[config.mk]
export PLATFORM = asap7
export DESIGN_NAME = common_dffcam_lookup_alloc
export DESIGN_NICKNAME = d
export VERILOG_FILES = /design/src/rtl/common_dffcam_lookup_alloc.sv
export SDC_FILE = /design/constraint.sdc
export NUM_CORES = 1
export LEC_CHECK = 0
export CAP_MARGIN = 0
export CORE_MARGIN = 1
export CORE_UTILIZATION = 30
export CORNER = TC
export DETAILED_ROUTE_END_ITERATION = 7
export DONT_BUFFER_PORTS = 1
export SYNTH_ARGS = -nofsm -noshare
export SYNTH_HDL_FRONTEND = slang
export SYNTH_SLANG_ARGS = --single-unit
[constraint.sdc]
# times in ps, capacitances in fF
create_clock -name clk -period 270 [get_ports clk]
set_input_delay 40.5 -clock clk [delete_from_list [all_inputs] [get_ports clk]]
set_output_delay 40.5 -clock clk [all_outputs]
set_load 3 [all_outputs]
[src/rtl/common_dffcam_lookup_alloc.sv]
// Lookup-or-allocate front-end for a DFF CAM: hit returns the matching index, miss writes a victim.
// Optional COMMON_DFFCAM_LOOKUP_ALLOC_FREE_FIRST_EN: shadow valid map, victim = lowest free entry.
//
// state  | meaning
// IDLE   | ready for a key; invalidates accepted
// LOOKUP | CAM queried with key_q; miss writes victim entry
// RESP   | response held until rsp_ready; invalidates accepted
module common_dffcam_lookup_alloc #(
  parameter int  CAM_DEPTH = 8,
  parameter int  CAM_WIDTH = 16,
  localparam int AW        = $clog2(CAM_DEPTH)
) (
  input  logic                 clk,
  input  logic                 reset,
  input  logic                 req_valid,
  output logic                 req_ready,
  input  logic [CAM_WIDTH-1:0] req_key,
  output logic                 rsp_valid,
  input  logic                 rsp_ready,
  output logic [AW-1:0]        rsp_idx,
  output logic                 rsp_hit,
  input  logic                 inv_valid,
  output logic                 inv_ready,
  input  logic [AW-1:0]        inv_idx,
  output logic [AW-1:0]        cam_addr,
  output logic                 cam_en,
  output logic                 cam_we,
  output logic [CAM_WIDTH-1:0] cam_din,
  output logic                 cam_din_valid,
  output logic [CAM_WIDTH-1:0] cam_qdata,
  input  logic [AW-1:0]        cam_qaddr,
  input  logic                 cam_qvalid
);

  localparam logic [1:0] ST_IDLE   = 2'd0;
  localparam logic [1:0] ST_LOOKUP = 2'd1;
  localparam logic [1:0] ST_RESP   = 2'd2;

  logic [1:0]           state_q, state_d;
  logic [CAM_WIDTH-1:0] key_q, key_d;
  logic [AW-1:0]        victim_q, victim_d;
  logic [AW-1:0]        rsp_idx_q, rsp_idx_d;
  logic                 rsp_hit_q, rsp_hit_d;

  logic          req_fire;
  logic          inv_fire;
  logic          inv_in_range;
  logic          lookup_miss;
  logic          victim_adv;
  logic [AW-1:0] alloc_idx;
  logic [AW-1:0] victim_next;

  assign req_ready = (state_q == ST_IDLE);
  assign inv_ready = (state_q != ST_LOOKUP);
  assign rsp_valid = (state_q == ST_RESP);
  assign rsp_idx   = rsp_idx_q;
  assign rsp_hit   = rsp_hit_q;
  assign cam_qdata = key_q;

  assign req_fire     = req_valid & req_ready;
  // Gated by reset so no CAM write can slip out while reset is held.
  assign inv_fire     = inv_valid & inv_ready & reset;
  assign inv_in_range = (int'(inv_idx) < CAM_DEPTH);
  assign lookup_miss  = (state_q == ST_LOOKUP) & ~cam_qvalid;
  assign victim_next  = (victim_q == AW'(CAM_DEPTH - 1)) ? '0 : victim_q + AW'(1);

`ifdef COMMON_DFFCAM_LOOKUP_ALLOC_FREE_FIRST_EN
  logic [CAM_DEPTH-1:0] vmap_q, vmap_d;
  logic                 free_found;
  logic [AW-1:0]        free_idx;

  always_comb begin
    free_found = 1'b0;
    free_idx   = '0;
    for (int i = CAM_DEPTH - 1; i >= 0; i--) begin
      if (!vmap_q[i]) begin
        free_found = 1'b1;
        free_idx   = AW'(i);
      end
    end
  end

  assign alloc_idx  = free_found ? free_idx : victim_q;
  // Round-robin pointer only moves when the table is full.
  assign victim_adv = lookup_miss & ~free_found;

  always_comb begin
    vmap_d = vmap_q;
    for (int i = 0; i < CAM_DEPTH; i++) begin
      if (lookup_miss && alloc_idx == AW'(i)) begin
        vmap_d[i] = 1'b1;
      end
      if (inv_fire && inv_in_range && inv_idx == AW'(i)) begin
        vmap_d[i] = 1'b0;
      end
    end
  end

  always_ff @(posedge clk or negedge reset) begin
    if (!reset) begin
      vmap_q <= '0;
    end else begin
      vmap_q <= vmap_d;
    end
  end
`else
  assign alloc_idx  = victim_q;
  assign victim_adv = lookup_miss;
`endif

  always_comb begin
    state_d   = state_q;
    key_d     = key_q;
    rsp_idx_d = rsp_idx_q;
    rsp_hit_d = rsp_hit_q;
    victim_d  = victim_adv ? victim_next : victim_q;
    case (state_q)
      ST_IDLE: begin
        if (req_fire) begin
          key_d   = req_key;
          state_d = ST_LOOKUP;
        end
      end
      ST_LOOKUP: begin
        if (cam_qvalid) begin
          rsp_idx_d = cam_qaddr;
          rsp_hit_d = 1'b1;
        end else begin
          rsp_idx_d = alloc_idx;
          rsp_hit_d = 1'b0;
        end
        state_d = ST_RESP;
      end
      ST_RESP: begin
        if (rsp_ready) begin
          state_d = ST_IDLE;
        end
      end
      default: state_d = ST_IDLE;
    endcase
  end

  // Invalidates are never accepted in LOOKUP, so the two writers never collide.
  always_comb begin
    cam_en        = 1'b0;
    cam_we        = 1'b0;
    cam_addr      = '0;
    cam_din       = '0;
    cam_din_valid = 1'b0;
    if (lookup_miss) begin
      cam_en        = 1'b1;
      cam_we        = 1'b1;
      cam_addr      = alloc_idx;
      cam_din       = key_q;
      cam_din_valid = 1'b1;
    end else if (inv_fire && inv_in_range) begin
      cam_en   = 1'b1;
      cam_we   = 1'b1;
      cam_addr = inv_idx;
    end
  end

  always_ff @(posedge clk or negedge reset) begin
    if (!reset) begin
      state_q   <= ST_IDLE;
      key_q     <= '0;
      victim_q  <= '0;
      rsp_idx_q <= '0;
      rsp_hit_q <= 1'b0;
    end else begin
      state_q   <= state_d;
      key_q     <= key_d;
      victim_q  <= victim_d;
      rsp_idx_q <= rsp_idx_d;
      rsp_hit_q <= rsp_hit_d;
    end
  end

endmodule

==> impl_metrics.csv, run 1 <==
group,metric,value,unit
run_status,outcome,"finished with violations",
run_status,violations,"negative setup slack",
floorplanning,fp.dieH,10.09,um
drt,ant_nets,0,
clocking,cts_root_buf,"BUFx2",
drt,drcViolationCount,0,
yosys,synth.distinct_cells,28,
job,max-cap-violations,0,
timing,layout_setup_ws,-3.979,ps
yosys,synth-async-reset-ratio,100.0,%
timing,finalCritPeriodShare,101.5,%
timing,rsz0062_at_grt,"yes",
worst_setup_path,worst_setup_path_end_kind,"output pin",
cells_and_area,fin_nets,218,
timing,hold_viol_final,0,
drt,firstDrtPassIters,2,
drt,viasPerCell,5.356,
global_routing,grt.total_usage,5.129,%
placed_design,placed_cell_area,21.67,um2
yosys,yosysTopAreaCell,"DFFASRHQNx1",
yosys,synth_cells,140,
timing,worst_clock_skew,3.017,ps
power_and_ir_drop,comb_power_share,51.3,%
timing,max_slew_margin,65.84,%
clocking,h-tree-depth,1,
drt,num_vias,1323,
clocking,path_clk_slew,45,ps
placed_design,io_buffers,0,
worst_setup_path,crit_type,"register to output pin",
clocking,cts_tree,"done",
yosys,yosys_register_bits,25,
placed_design,place_hpwl,298.8,um
yosys,syn-cell-area,19.64,um2
drt,drt-initial-drc-count,4,
yosys,synthTopCellsByArea,"DFFASRHQNx1, AND2x2, NOR2x1",
floorplanning,core,63.00,um2
clocking,clk_latency,49,ps
placed_design,place_inst,217,
global_routing,grt-ovfl-total,0,
worst_setup_path,reg2regPathDepth,6,
clocking,cts_buffers,3,
power_and_ir_drop,sw_frac_of_total,42.47,%
drt,avgRoutedWirePerCell,1.700,um
global_routing,grt_pass1_vias,1354,
power_and_ir_drop,power_switching,249.7,uW
timing,max_freq,3650,MHz
timing,worstMarginPinSlew,109.3,ps
worst_setup_path,required,230,ps
clocking,ctsLongestPathBuffers,2,
timing,maxSlewViolCount,0,
timing,setup_violations,9,
yosys,synth-main-ff-cell,"DFFASRHQNx1",
cells_and_area,syn2layout_area_growth,24.28,%
worst_setup_path,critical_path_arrival,233,ps
drt,totalWireLength,420,um
cells_and_area,multi_input_area,8.004,um2
yosys,yosysWarnings,1,
yosys,synth_seq_area_share,48.26,%
power_and_ir_drop,clock_power_share,10.2,%
cells_and_area,n_antenna_cell,0,
cells_and_area,seqCellArea,9.477,um2
worst_hold_path,min_delay_path_depth,2,
placed_design,gp_congestion,0.5037,
power_and_ir_drop,total_power,588.0,uW
yosys,netlist.area_leader.share,48.26,%
floorplanning,io_pins,73,
floorplanning,dieArea,101.8,um2
clocking,clock-sinks,25,
floorplanning,initial_core_util,31.17,%
timing,fin_crit,274.0,ps
cells_and_area,design_area,24.41,um2
cells_and_area,final_util,38.74,%
power_and_ir_drop,internal_power,338.3,uW
worst_setup_path,ff2ff_setup_slack,34,ps
power_and_ir_drop,p_per_area,24090,nW/um2
cells_and_area,drive_gt1_share,42.33,%
power_and_ir_drop,seqPwrFrac,38.4,%
power_and_ir_drop,power_leakage,0.01652,uW
global_routing,grt_max_degree,34,
yosys,syn_avg_cell_area,0.1403,um2
floorplanning,rows,29,
yosys,synth_common_cells,"DFFASRHQNx1, INVx1, AND2x2",
worst_setup_path,start_kind,"register",
timing,setup-tns-final,-10.91,ps
floorplanning,dieWidth,10.09,um
yosys,yosysMostFrequentCell,"DFFASRHQNx1",
worst_setup_path,cp_max_fo,8,
worst_hold_path,min_path_type,"primary input to register",
power_and_ir_drop,peakVddDrop,3201,uV
cells_and_area,layout.cells.non_filler,247,
cells_and_area,fill_cells,317,
global_routing,grt_first_pass_wirelength,650,um
==> per-layer routing <==
layer	track usage (%)	share of wire, %	wire length [um]	up-vias
M7	0	0	0	-
M6	0	0	0	0
M5	3.212	9.8	41	0
M4	2.352	12	49	45
M3	9.600	43	179	93
M2	10.25	36	150	687
M1	-	-	-	498
==> worst paths after layout <==
| kind | startpoint | endpoint |
|---|---|---|
| setup reg to reg | state_q[0]$_DFFE_PN0P_ | cam_qdata[13]$_DFFE_PN0P_ |
| setup / recovery | state_q[1]$_DFFE_PN0P_ | cam_addr[0] |
| min in group asynchronous | reset | cam_qdata[3]$_DFFE_PN0P_ |
| hold reg to reg | rsp_hit$_DFFE_PN0P_ | rsp_hit$_DFFE_PN0P_ |
| hold / removal | req_key[4] | cam_qdata[4]$_DFFE_PN0P_ |
| max in group asynchronous | reset | cam_qdata[5]$_DFFE_PN0P_ |
==> critical path: stages (launching register included) <==
cell and delay [ps]:
DFFASRHQNx1 86, BUFx3 33, NAND2x2 28, AO22x2 35
==> timing repair <==
item | in CTS | in global routing
hold buffers | 22 | 0
gates cloned | 2 | 0
resized for setup | 4 | 4
endpoints found under the hold margin | 42 | 0
setup buffers | 2 | 0
pin swaps | 3 | 3
setup endpoints to repair | 19 | 21
==> logic make-up after synthesis <==
family                    after synthesis  share of synthesized area (%)
buffers and inverters                  34                          11.66
other                                   1                         0.2227
AOI/OAI and AO/OA                      26                          13.96
DFF                                    25                          48.26
xor gates and xnor gates                3                          2.524
and+or+nand+nor                        51                          23.39
==> power groups by stage <==
stage | registers (uW) | clock network [uW] | logic [uW]
after floorplan | 225 | 0 | 273
after global placement | 229 | 0 | 276
after detailed placement | 230 | 0 | 276
after CTS | 226 | 62.0 | 301
after global routing | 230 | 64.3 | 317
final | 226 | 60.2 | 302
==> layout by cell type, fill, tap and decap left out, types with 2 or more instances in the layout <==
cell,Yosys,routed
AND2x2,18,17
AND3x1,4,3
AND4x2,2,2
AO21x1,5,5
AO21x2,13,13
AO22x2,2,2
AOI21x1,3,3
BUFx2,1,25
BUFx3,2,5
BUFx6f,3,2
DFFASRHQNx1,25,25
INVx1,24,23
INVx2,1,2
NAND2x1,3,3
NOR2x1,17,17
OR2x2,3,3
OR3x1,2,2
TIEHIx1,1,25
==> state kept, by name, summed over array words and instances (netlist names) <==
register   flops
rsp_hit        1
state_q        2
alloc_idx      3
cam_qdata     16
rsp_idx        3
==> per-stage QoR <==
stage / worst slack, ps / hold WS, ps
after detailed placement: 35.59 / 20.11
after global routing: -13.69 / 0.03018
after CTS: -5.019 / 1.897
final: -3.979 / 3.387
after floorplan: 27.07 / 19.34
after global placement: 39.24 / 20.02
==> final cells by class <==
class                   instances  share of cell area, %
flip-flops and latches         25                  38.83
multi-input cells              80                  32.80
repair buffers                 30                  10.63
well taps                      58                  6.930
inverters                      25                  4.600
tie cells                      25                  4.480
clock buffers                   4                  1.732
No activity file was read; power rests on OpenSTA's default activity.
==> run 2: changes to the inputs <==
--- a/config.mk
+++ b/config.mk
@@ -11,6 +11,7 @@
 export CORNER = TC
 export DETAILED_ROUTE_END_ITERATION = 7
 export DONT_BUFFER_PORTS = 1
+export SKIP_CTS_REPAIR_TIMING = 1
 export SYNTH_ARGS = -nofsm -noshare
 export SYNTH_HDL_FRONTEND = slang
 export SYNTH_SLANG_ARGS = --single-unit
==> run 2 against run 1 <==
Hold slack barely moved; critical path depth stayed put; the run still ends with negative setup slack unresolved; core utilization increased by 2.2 points; sequential power hardly changed; clock skew is 0.28 ps lower; count of clock-buffer cells in the layout did not move; die area did not move.
==> impl_metrics.csv, run 2 (synthesis gave the netlist of run 1 again) <==
group,metric,value,unit
run_status,outcome,"finished with violations",
run_status,violations,"negative setup slack",
power_and_ir_drop,internal_power,353.8,uW
clocking,h-tree-depth,1,
timing,rsz0062_at_grt,"yes",
floorplanning,initial_core_util,31.17,%
cells_and_area,fill_cells,326,
worst_hold_path,min_path_type,"primary input to register",
timing,worstMarginPinSlew,106.2,ps
drt,viasPerCell,5.321,
cells_and_area,layout.cells.non_filler,252,
clocking,cts_buffers,3,
drt,routed-wl-m4,42,um
power_and_ir_drop,power_leakage,0.01935,uW
drt,ant_nets,0,
placed_design,placed_cell_area,21.67,um2
worst_setup_path,crit_slowest_cell,"DFFASRHQNx1",
placed_design,io_buffers,0,
floorplanning,dieWidth,10.09,um
clocking,clk_latency,49,ps
clocking,ctsLongestPathBuffers,2,
timing,layout_setup_ws,-6.073,ps
global_routing,grt_max_degree,34,
cells_and_area,design_area,25.82,um2
timing,max_slew_margin,66.80,%
floorplanning,core,63.00,um2
clocking,cts_tree,"done",
worst_setup_path,start_kind,"register",
cells_and_area,n_antenna_cell,0,
power_and_ir_drop,peakVddDrop,3109,uV
clocking,path_clk_slew,45,ps
global_routing,grt_first_pass_wirelength,589,um
worst_setup_path,critical_path_arrival,236,ps
cells_and_area,layout_commonest_cell,"BUFx2",
worst_setup_path,worst_setup_path_end_kind,"output pin",
timing,fin_crit,276.1,ps
power_and_ir_drop,total_power,615.8,uW
floorplanning,dieArea,101.8,um2
placed_design,gp_congestion,0.5037,
clocking,cts_root_buf,"BUFx2",
power_and_ir_drop,seqPwrFrac,36.6,%
cells_and_area,seqCellArea,9.477,um2
timing,max_freq,3622,MHz
cells_and_area,multi_input_area,8.879,um2
worst_setup_path,cp_max_fo,5,
timing,finalCritPeriodShare,102.2,%
placed_design,place_inst,217,
timing,hold_viol_final,0,
clocking,clock-sinks,25,
timing,maxSlewViolCount,0,
drt,firstDrtPassIters,2,
cells_and_area,syn2layout_area_growth,31.48,%
cells_and_area,drive_gt1_share,43.30,%
cells_and_area,fin_nets,223,
timing,worst_clock_skew,2.741,ps
global_routing,grt.total_usage,4.686,%
drt,num_vias,1341,
cells_and_area,final_cell_mix,"BUFx2, DFFASRHQNx1, TIEHIx1",
worst_setup_path,required,230,ps
cells_and_area,largest_reg_flops,16,
power_and_ir_drop,p_per_area,23850,nW/um2
drt,totalWireLength,437,um
timing,setup_violations,5,
worst_setup_path,max_stage_delay,81,ps
floorplanning,rows,29,
worst_setup_path,crit_type,"register to output pin",
floorplanning,fp.dieH,10.09,um
drt,wl_m2,155,um
drt,drt-initial-drc-count,15,
drt,drcViolationCount,0,
floorplanning,io_pins,73,
power_and_ir_drop,comb_power_share,53.7,%
job,max-cap-violations,0,
worst_setup_path,cp_cell_sequence,"INVx1 -> OA211x2 -> AO32x1",
global_routing,grt-ovfl-total,0,
drt,m3_length,202,um
placed_design,place_hpwl,298.8,um
drt,avgRoutedWirePerCell,1.734,um
global_routing,grt_pass1_vias,1194,
power_and_ir_drop,clock_power_share,9.7,%
worst_setup_path,crit_family,"flip-flops",
worst_setup_path,crit_buf_inv,1,
power_and_ir_drop,power_switching,262.0,uW
power_and_ir_drop,sw_frac_of_total,42.55,%
## run 2: cell types whose count changed in the layout (fill, tap and decap cells not counted), sizes merged
cell / before / now
BUF: 34 / 39
## run 2: power by group through the flow
stage | combinational [uW] | clock [uW] | sequential (uW)
3_5_place_dp | 276 | 0 | 230
4_1_cts | 277 | 62.0 | 226
2_1_floorplan | 273 | 0 | 225
3_3_place_gp | 276 | 0 | 229
6_report | 330 | 60.0 | 225
5_1_grt | 347 | 64.4 | 229
## run 2: worst paths after layout
path / start / to / slack (ps) / cells past startpoint
max in group asynchronous: reset / alloc_idx[0]$_DFFE_PN0P_ / 227 / 2
max reg2reg: state_q[0]$_DFFE_PN0P_ / cam_qdata[6]$_DFFE_PN0P_ / 31 / 5
min: req_key[5] / cam_qdata[5]$_DFFE_PN0P_ / 3 / 2
min reg2reg: rsp_hit$_DFFE_PN0P_ / rsp_hit$_DFFE_PN0P_ / 55 / 1
min in group asynchronous: reset / cam_qdata[5]$_DFFE_PN0P_ / 16 / 2
max: state_q[1]$_DFFE_PN0P_ / cam_addr[1] / -6 / 3
## run 2: final cells by class
| cell class | count | area share [%] |
|---|---|---|
| clock buffer | 4 | 1.637 |
| inverter | 25 | 4.291 |
| multi-input combinational | 80 | 34.39 |
| sequential | 25 | 36.70 |
| tap | 58 | 6.550 |
| tie | 25 | 4.235 |
| timing repair buffer | 35 | 12.20 |
## run 2: per-layer routing
layer	share of wire, %	GRT usage (%)	vias to the layer above
M1	-	-	508
M2	35	9.061	696
M3	46	8.537	96
M4	9.6	2.555	41
M5	8.2	3.170	0
M6	0	0	0
M7	0	0	-
## run 2: per-stage QoR
stage	setup WS (ps)	hold WS [ps]	TNS, ps	util, %
after detailed placement	35.59	20.11	0	34.39
after global routing	-18.23	0.3860	-164.4	40.99
after global placement	39.24	20.02	0	34.39
final	-6.073	3.401	-18.54	40.99
after floorplan	27.07	19.34	0	-
after CTS	-27.95	-44.12	-423.6	35.06
==> run 3: changes to the inputs <==
--- a/config.mk
+++ b/config.mk
@@ -11,6 +11,7 @@
 export CORNER = TC
 export DETAILED_ROUTE_END_ITERATION = 7
 export DONT_BUFFER_PORTS = 1
+export SETUP_SLACK_MARGIN = 30.0
 export SKIP_CTS_REPAIR_TIMING = 1
 export SYNTH_ARGS = -nofsm -noshare
 export SYNTH_HDL_FRONTEND = slang
==> run 3 against run 2 <==
Via count is 2.5% higher; clock skew decreased by 0.062 ps; critical path type unchanged; critical path depth is the same; fmax is 3.1% higher; largest power group unchanged; die area stayed put; non-clock buffer count up 6; the run now ends clean; worst setup slack gained 8.4 ps; design area fell by 2.5%; largest cell class unchanged.
==> impl_metrics.csv, run 3 (synthesis gave the netlist of run 1 again) <==
group,metric,value,unit
run_status,outcome,"finished, final reports clean",
worst_setup_path,worst_setup_path_end_kind,"output pin",
worst_setup_path,cp_cell_sequence,"BUFx3 -> OA211x2 -> AO32x1",
drt,m3_length,187,um
timing,finalCritPeriodShare,99.13,%
worst_setup_path,start_kind,"register",
power_and_ir_drop,power_switching,251.7,uW
cells_and_area,fill_cells,334,
drt,wl_m2,144,um
timing,max_slew_margin,66.07,%
worst_hold_path,min_path_type,"primary input to register",
clocking,h-tree-depth,1,
placed_design,place_inst,218,
power_and_ir_drop,peakVddDrop,3537,uV
cells_and_area,layout_commonest_cell,"BUFx2",
timing,setup_violations,0,
cells_and_area,final_cell_mix,"BUFx2, DFFASRHQNx1, TIEHIx1",
power_and_ir_drop,total_power,582.1,uW
timing,hold_viol_final,0,
power_and_ir_drop,power_leakage,0.01692,uW
worst_setup_path,reg2regPathDepth,5,
drt,num_vias,1374,
cells_and_area,fin_nets,229,
global_routing,grt_first_pass_wirelength,579,um
placed_design,io_buffers,0,
clocking,clk_latency,50,ps
placed_design,place_hpwl,282.9,um
worst_hold_path,min_delay_path_depth,2,
floorplanning,dieArea,101.8,um2
drt,viasPerCell,5.326,
job,max-cap-violations,0,
worst_setup_path,required,230,ps
clocking,ctsLongestPathBuffers,2,
clocking,path_clk_slew,48,ps
drt,avgRoutedWirePerCell,1.605,um
drt,routed-wl-m4,39,um
placed_design,gp_congestion,0.5193,
drt,firstDrtPassIters,3,
global_routing,grt_max_degree,34,
power_and_ir_drop,seqPwrFrac,38.5,%
clocking,cts_tree,"done",
worst_setup_path,critical_path_arrival,227,ps
worst_setup_path,crit_family,"compound AO/OA/AOI/OAI gates",
power_and_ir_drop,clock_power_share,8.4,%
worst_setup_path,crit_type,"register to output pin",
clocking,clock-sinks,25,
floorplanning,io_pins,73,
power_and_ir_drop,internal_power,330.5,uW
timing,worstMarginPinSlew,108.6,ps
drt,totalWireLength,414,um
placed_design,placed_cell_area,21.71,um2
worst_setup_path,r2r-end,"cam_qdata[0]$_DFFE_PN0P_",
global_routing,grt-ovfl-total,0,
drt,ant_nets,0,
power_and_ir_drop,comb_power_share,53.1,%
drt,drcViolationCount,0,
worst_setup_path,ff2ff_setup_slack,38,ps
worst_setup_path,max_stage_delay,73,ps
drt,drt-initial-drc-count,16,
floorplanning,core,63.00,um2
cells_and_area,layout.cells.non_filler,258,
floorplanning,fp.dieH,10.09,um
floorplanning,initial_core_util,31.17,%
worst_setup_path,crit_buf_inv,1,
clocking,cts_root_buf,"BUFx2",
worst_setup_path,cp_max_fo,3,
worst_hold_path,hold_path_end,"cam_qdata[7]$_DFFE_PN0P_",
cells_and_area,multi_input_area,8.092,um2
cells_and_area,design_area,25.17,um2
cells_and_area,n_antenna_cell,0,
floorplanning,dieWidth,10.09,um
global_routing,grt.total_usage,4.570,%
worst_hold_path,holdCritStartpoint,"req_key[7]",
cells_and_area,seqCellArea,9.477,um2
power_and_ir_drop,sw_frac_of_total,43.23,%
timing,setup-tns-final,0,ps
timing,max_freq,3736,MHz
global_routing,grt_pass1_vias,1201,
cells_and_area,largest_reg_flops,16,
timing,rsz0062_at_grt,"yes",
timing,fin_crit,267.7,ps
worst_setup_path,crit_slowest_cell,"DFFASRHQNx1",
cells_and_area,drive_gt1_share,45.50,%
power_and_ir_drop,p_per_area,23130,nW/um2
floorplanning,rows,29,
timing,maxSlewViolCount,0,
clocking,cts_buffers,3,
worst_setup_path,r2r_start,"state_q[1]$_DFFE_PN0P_",
cells_and_area,syn2layout_area_growth,28.14,%
timing,worst_clock_skew,2.679,ps
==> run 3: cell count changes in the layout (fill, tap and decap cells not counted), moves of 2 or more <==
cell and change:
AND2x2 +15, AND2x4 -15, BUFx12f -2, BUFx2 +6
==> run 3: power by group through the flow <==
stage | clock, uW | sequential, uW | combinational, uW
after floorplan | 0 | 225 | 273
after global placement | 0 | 231 | 275
after detailed placement | 0 | 232 | 275
after CTS | 50.4 | 227 | 276
after global routing | 52.9 | 228 | 325
final | 48.7 | 224 | 309
==> run 3: per-layer routing <==
layer | track usage [%] | part of all wire (%) | vias to the layer above
M1 | - | - | 520
M2 | 8.757 | 35 | 719
M3 | 8.224 | 45 | 90
M4 | 2.230 | 9.4 | 45
M5 | 3.593 | 10 | 0
M6 | 0 | 0 | 0
M7 | 0 | 0 | -
==> run 3: how the worst max path moves through the flow <==
stage	startpoint	endpoint	depth (start not counted)
2_1_floorplan	state_q[0]$_DFFE_PN0P_	cam_addr[0]	4
3_3_place_gp	state_q[1]$_DFFE_PN0P_	cam_en	2
3_5_place_dp	state_q[1]$_DFFE_PN0P_	cam_en	2
4_1_cts	state_q[1]$_DFFE_PN0P_	cam_en	2
5_1_grt	state_q[0]$_DFFE_PN0P_	cam_addr[1]	3
6_report	state_q[0]$_DFFE_PN0P_	cam_addr[1]	3
==> run 3: layout make-up <==
cell class | instances | area share (%)
multi-input combinational | 80 | 32.16
clock inverter | 1 | 0.3476
timing repair buffer | 41 | 13.44
tie | 25 | 4.345
tap | 58 | 6.721
sequential | 25 | 37.66
clock buffer | 3 | 0.8691
inverter | 25 | 4.461
==> run 3: through the flow <==
stage          setup WS (ps)  hold slack, ps  util (%)
2_1_floorplan          30.91           19.34         -
3_3_place_gp           32.13           19.78     34.46
3_5_place_dp           28.46           19.75     34.46
4_1_cts               -35.60          -45.04     34.95
5_1_grt               -6.407          0.2419     39.94
6_report               2.347           2.749     39.94
